## src/rtl/gen_linear_part_seq_pkg.sv

```systemverilog
// Shared constants for the decomposed carry-lookahead adder: operand width,
// non-linear term count, carry-group layout and recombination FSM encoding.
package gen_linear_part_seq_pkg;

    localparam int NBIT = 4;
    localparam int NNL  = (1 << (NBIT + 1)) - NBIT - 2;
    localparam int GW   = (NBIT > 1) ? $clog2(NBIT) : 1;

    localparam logic [1:0] IDLE    = 2'd0;
    localparam logic [1:0] COLLECT = 2'd1;
    localparam logic [1:0] DONE    = 2'd2;

    // Group j holds the terms whose XOR is carry c[j+1].
    function automatic int grp_base(input int j);
        return (1 << (j + 1)) - j - 2;
    endfunction

    function automatic int grp_size(input int j);
        return (1 << (j + 1)) - 1;
    endfunction

endpackage

```

## src/rtl/gen_term_group_map.sv

```systemverilog
// Maps a flat non-linear term index to its carry group, and flags
// indices past the end of the term vector (padding lanes on the last beat).
module gen_term_group_map
    import gen_linear_part_seq_pkg::*;
#(
    parameter int IDXW = 5
) (
    input  logic [IDXW-1:0] idx,
    output logic [GW-1:0]   grp,
    output logic            vld
);

    always_comb begin
        grp = '0;
        for (int j = 1; j < NBIT; j++) begin
            if (int'(idx) >= grp_base(j)) grp = GW'(j);
        end
        vld = int'(idx) < (grp_base(NBIT - 1) + grp_size(NBIT - 1));
    end

endmodule

```

## src/rtl/gen_linear_part_seq.sv

```systemverilog
// Linear recombination stage: XOR-accumulates a lane-parallel stream of
// non-linear terms into per-group carries and forms sum = a ^ b ^ c.
module gen_linear_part_seq
    import gen_linear_part_seq_pkg::*;
#(
    parameter int LANES = 4
) (
    input  logic             clk,
    input  logic             rst_n,
    input  logic             in_valid,
    output logic             in_ready,
    input  logic [LANES-1:0] in_terms,
    input  logic             in_last,
    input  logic [NBIT-1:0]  a,
    input  logic [NBIT-1:0]  b,
    output logic             out_valid,
    input  logic             out_ready,
    output logic [NBIT-1:0]  sum,
    output logic             cout,
    output logic             err
);

    localparam int NBEAT = (NNL + LANES - 1) / LANES;
    localparam int CW    = (NBEAT > 1) ? $clog2(NBEAT) : 1;
    localparam int IDXW  = (NBEAT * LANES > 1) ? $clog2(NBEAT * LANES) : 1;

    logic [1:0]                  state;
    logic [CW-1:0]               cnt;
    logic [NBIT-1:0]             acc, a_q, b_q;
    logic                        err_acc, rdy_q;

    logic [LANES-1:0][IDXW-1:0]  lane_idx;
    logic [LANES-1:0][GW-1:0]    lane_grp;
    logic [LANES-1:0]            lane_vld;
    logic [NBIT-1:0]             beat_x, acc_nxt, a_s, b_s, sum_nxt;
    logic [NBIT:0]               c;
    logic                        first, last_beat, accept, err_nxt;

    for (genvar l = 0; l < LANES; l++) begin : g_lane
        gen_term_group_map #(.IDXW(IDXW)) u_map (
            .idx (lane_idx[l]),
            .grp (lane_grp[l]),
            .vld (lane_vld[l])
        );
    end

    assign out_valid = (state == DONE);
    // rdy_q keeps in_ready low until the first edge after reset release.
    assign in_ready  = rdy_q && (state != DONE);
    assign accept    = in_valid && in_ready;

    always_comb begin
        first     = (state == IDLE);
        last_beat = (cnt == CW'(NBEAT - 1));
        beat_x    = '0;
        for (int l = 0; l < LANES; l++) begin
            lane_idx[l] = IDXW'(cnt) * IDXW'(LANES) + IDXW'(l);
            for (int g = 0; g < NBIT; g++) begin
                if (lane_vld[l] && lane_grp[l] == GW'(g)) beat_x[g] = beat_x[g] ^ in_terms[l];
            end
        end
        // The first beat of a frame both clears and loads the accumulators.
        acc_nxt = (first ? '0 : acc) ^ beat_x;
        a_s     = first ? a : a_q;
        b_s     = first ? b : b_q;
        c       = {acc_nxt, 1'b0};
        sum_nxt = a_s ^ b_s ^ c[NBIT-1:0];
        err_nxt = (first ? 1'b0 : err_acc) | (in_last != last_beat);
    end

    always_ff @(posedge clk or negedge rst_n) begin
        if (!rst_n) begin
            state   <= IDLE;
            cnt     <= '0;
            acc     <= '0;
            a_q     <= '0;
            b_q     <= '0;
            err_acc <= 1'b0;
            rdy_q   <= 1'b0;
            sum     <= '0;
            cout    <= 1'b0;
            err     <= 1'b0;
        end else begin
            rdy_q <= 1'b1;
            case (state)
                IDLE, COLLECT: begin
                    if (accept) begin
                        acc     <= acc_nxt;
                        err_acc <= err_nxt;
                        cnt     <= last_beat ? '0 : cnt + CW'(1);
                        if (first) begin
                            a_q <= a;
                            b_q <= b;
                        end
                        if (last_beat) begin
                            state <= DONE;
                            sum   <= sum_nxt;
                            cout  <= c[NBIT];
                            err   <= err_nxt;
                        end else begin
                            state <= COLLECT;
                        end
                    end
                end
                DONE:    if (out_ready) state <= IDLE;
                default: state <= IDLE;
            endcase
        end
    end

endmodule

```

## config.mk

```make
export PLATFORM = asap7
export DESIGN_NAME = gen_linear_part_seq
export DESIGN_NICKNAME = d
export VERILOG_FILES = /design/src/rtl/gen_linear_part_seq_pkg.sv /design/src/rtl/gen_term_group_map.sv /design/src/rtl/gen_linear_part_seq.sv
export SDC_FILE = /design/constraint.sdc
export NUM_CORES = 1
export LEC_CHECK = 0
export BUFFER_PORTS_ARGS = -buffer_cell BUFx2_ASAP7_75t_R
export CAP_MARGIN = 20
export CORE_UTILIZATION = 53
export CORNER = WC
export CTS_CLUSTER_SIZE = 8
export DETAILED_ROUTE_END_ITERATION = 12
export GPL_TIMING_DRIVEN = 0
export PLACE_DENSITY = 0.78
export SYNTH_ARGS = -nofsm -noshare
export SYNTH_HDL_FRONTEND = slang
export SYNTH_HIERARCHICAL = 1
export SYNTH_MINIMUM_KEEP_SIZE = 0
export SYNTH_SLANG_ARGS = --single-unit
export TNS_END_PERCENT = 50
```

## constraint.sdc

```tcl
# times in ps, capacitances in fF
create_clock -name clk -period 520 [get_ports clk]
set_input_delay 104 -clock clk [delete_from_list [all_inputs] [get_ports clk]]
set_output_delay 104 -clock clk [all_outputs]
set_load 2 [all_outputs]
```

==> flow_summary.ini <==
[status]
outcome = complete, no violations

[floorplan]
die_w_um = 9.176
rows = 26
die_h_um = 9.176
die_area_sq_um = 84.20
initial_core_util = 0.5455
design.core.area_sq_um = 50.04
io_pins = 25

[placed_design]
pre_cts_slack_ps = -15.53
gp_congestion = 0.5368
io_buffers = 24
dp_hpwl_um = 332.9
placedCellCount = 314

[drt]
drt_wl_total_um = 427
dr_total_vias = 1840
wl_m3_um = 212
m4_length_um = 31
routedLengthm2_um = 166
wire_per_inst_um = 1.306
dr.pass1.iters = 4
via_per_inst = 5.627
drcViolationCount = 0
detail-route-antenna-nets = 0
drt_iter0_drc = 50

[global_routing]
grt_remaining_overflow = 0
grt_pass1_wl_um = 703
grt_pass1_vias = 1697
use_m3 = 0.1247
use_m2 = 0.1485
grt_busiest_layer = M2
use_m4 = 0.01580
grt_max_degree = 26
gr-usage-all-layers = 0.06355

[final_layout]
drive_above_1_share = 0.3636
antenna_cells = 0
mostFrequentLayoutCell = BUFx2
final_cell_mix = BUFx2, TIEHIx1, AO21x1, DFFASRHQNx1, INVx1
n_fill_cell = 315
area_growth_syn_to_layout_pct = 22.06
utilization = 0.6658
final-instance-count-excl-fill = 327
register_area_sq_um = 9.477
finalNetCount = 293
multiInputGateArea_sq_um = 15.54

[synth]
synth-warning-count = 36
synth.distinct_cells = 32
ys.flop_type = DFFASRHQNx1
syn_inst = 202
synth-seq-area-share = 0.3472
synth-async-reset-ratio = 1.000
syn_area_sq_um = 27.29
ys_ff_latch = 25
syn_avg_cell_area_sq_um = 0.1351

[clock_tree]
cts_buffers = 3
cts_htree_levels = 1
clk_path_buf_depth = 2
clk_pin_slew_worst_paths_ps = 71
clock_latency_ps = 76
cts_tree = done
cts_sinks = 25
root_buffer = BUFx2

[worst_setup_path]
critPathLaunchType = flip-flop
worstSetupPathType = reg -> reg
reg2regPathDepth = 10
critPathMaxStageDelay_ps = 112
slowest_stage = DFFASRHQNx1
crit_chain = INVx3 > BUFx3 > AO21x1 > AO21x2 > INVx1 > AND4x1 > XOR2x1 > XNOR2x2 > NOR3x1 > AO221x1
cp.arrival_ps = 564
cp-end-kind = flip-flop
crit_fanout = 8
required_ps = 571

[sta]
post-route-period-util = 0.9865
postLayoutSetupSlackWorst_ps = 6.997
timing.final.max_slew_violations = 0
timing_hold_violations_final = 0
max_freq_ghz = 1.949
clock_skew_ps = 8.510
maxSlewHeadroom = 0.4802
rsz0062_at_grt = yes
worstMarginPinSlew_ps = 166.3
setup_viol = 0
fin_crit_ps = 513.0

[pwr]
ir_drop_mv = 2.560
p_per_area_mw_per_mm2 = 10700
p_leak_nw = 323.3
p_total_mw = 0.3565

[hold_path]
hp-class = in -> async

[flow_run]
max_cap_violations = 0
## cell usage after synthesis (4+ instances only)
library cell / number / area [sq um]
OA211x2: 7 / 0.8165
INVx1: 26 / 1.137
AO21x1: 25 / 2.187
DFFASRHQNx1: 25 / 9.477
OR3x1: 14 / 1.225
NOR2x1: 13 / 1.137
NAND2x1: 9 / 0.7873
XOR2x2: 4 / 0.6415
AND4x1: 8 / 0.8165
AO21x2: 4 / 0.4082
AND2x2: 7 / 0.6124
INVx2: 6 / 0.3499
XNOR2x1: 10 / 1.750
MAJx2: 4 / 0.5249
OA21x2: 4 / 0.4082
XNOR2x2: 15 / 2.406
## layer usage
layer / up-vias / share of wire
M7: - / 0
M6: 0 / 0
M5: 0 / 0.037
M4: 17 / 0.073
M3: 83 / 0.50
M2: 994 / 0.39
M1: 746 / -
## report_power, final
part / internal [mW] / leakage (nW) / switching, mW
registers: 0.0725 / 61.2 / 0.0165
clock network: 0.00556 / 4.24 / 0.0141
logic: 0.143 / 258 / 0.105
total: 0.221 / 323 / 0.135
## area by class of cell
type	instances	share of cell area
Clock inverter	1	0.002626
Buffer	5	0.02101
Timing Repair Buffer	32	0.07527
Tie cell	38	0.04989
Sequential cell	25	0.2845
Multi-Input combinational cell	138	0.4665
Inverter	32	0.04683
Timing Repair inverter	1	0.001313
Clock buffer	3	0.006565
Tap cell	52	0.04551
## flip-flops by register name, indices dropped and copies added, names as in the netlist
register and flops:
a_q 4, acc 4, b_q 4, sum 4
cnt 3, state 2, cout 1, err 1
err_acc 1, rdy_q 1
## kinds of logic after synthesis
| kind of cell | Yosys count | synth area share |
|---|---|---|
| flip-flops | 25 | 0.3472 |
| adder cells (fa/ha/maj) | 4 | 0.01923 |
| buffers and inverters | 37 | 0.08013 |
| AND/OR/NAND/NOR | 60 | 0.2067 |
| XOR/XNOR | 31 | 0.1886 |
| AO/OA/AOI/OAI | 43 | 0.1549 |
| other | 2 | 0.003205 |
## worst max-delay path, delay by kind of cell, from the launching register on
family	cells	cell delay, ps
DFF	1	112
AOI/OAI and AO/OA	3	110
xor gates and xnor gates	2	101
buffers and inverters	3	88
and+or+nand+nor	2	77
## repair_timing
item                       CTS  global route
setup endpoints to repair    8             5
gates cloned                 0             1
pin swaps                    0             3
setup buffers                7             1
hold buffers                 0             0
gates resized for setup      1             5
## through the flow
stage | setup TNS [ps] | instance area (sq um) | hold slack (ps)
final | 0 | 33.32 | 42.01
after global routing | -5.265 | 33.32 | 42.32
after CTS | 0 | 33.02 | 41.22
after detailed placement | -36.83 | 32.16 | 82.18
after global placement | -25.95 | 32.16 | 82.00
after floorplan | 0 | 28.90 | 75.75
## worst paths after layout
check	from	to	slack, ps
worst min register to register	err_acc	err_acc	80
min in group clk	a[3]	a_q[3]	48
worst max-delay path	cnt[1]	acc[2]	7
worst max register to register	cnt[1]	acc[2]	7
max in group asynchronous	rst_n	cnt[1]	433
worst min-delay path	rst_n	b_q[0]	42
No activity file was read; power rests on OpenSTA's default activity.
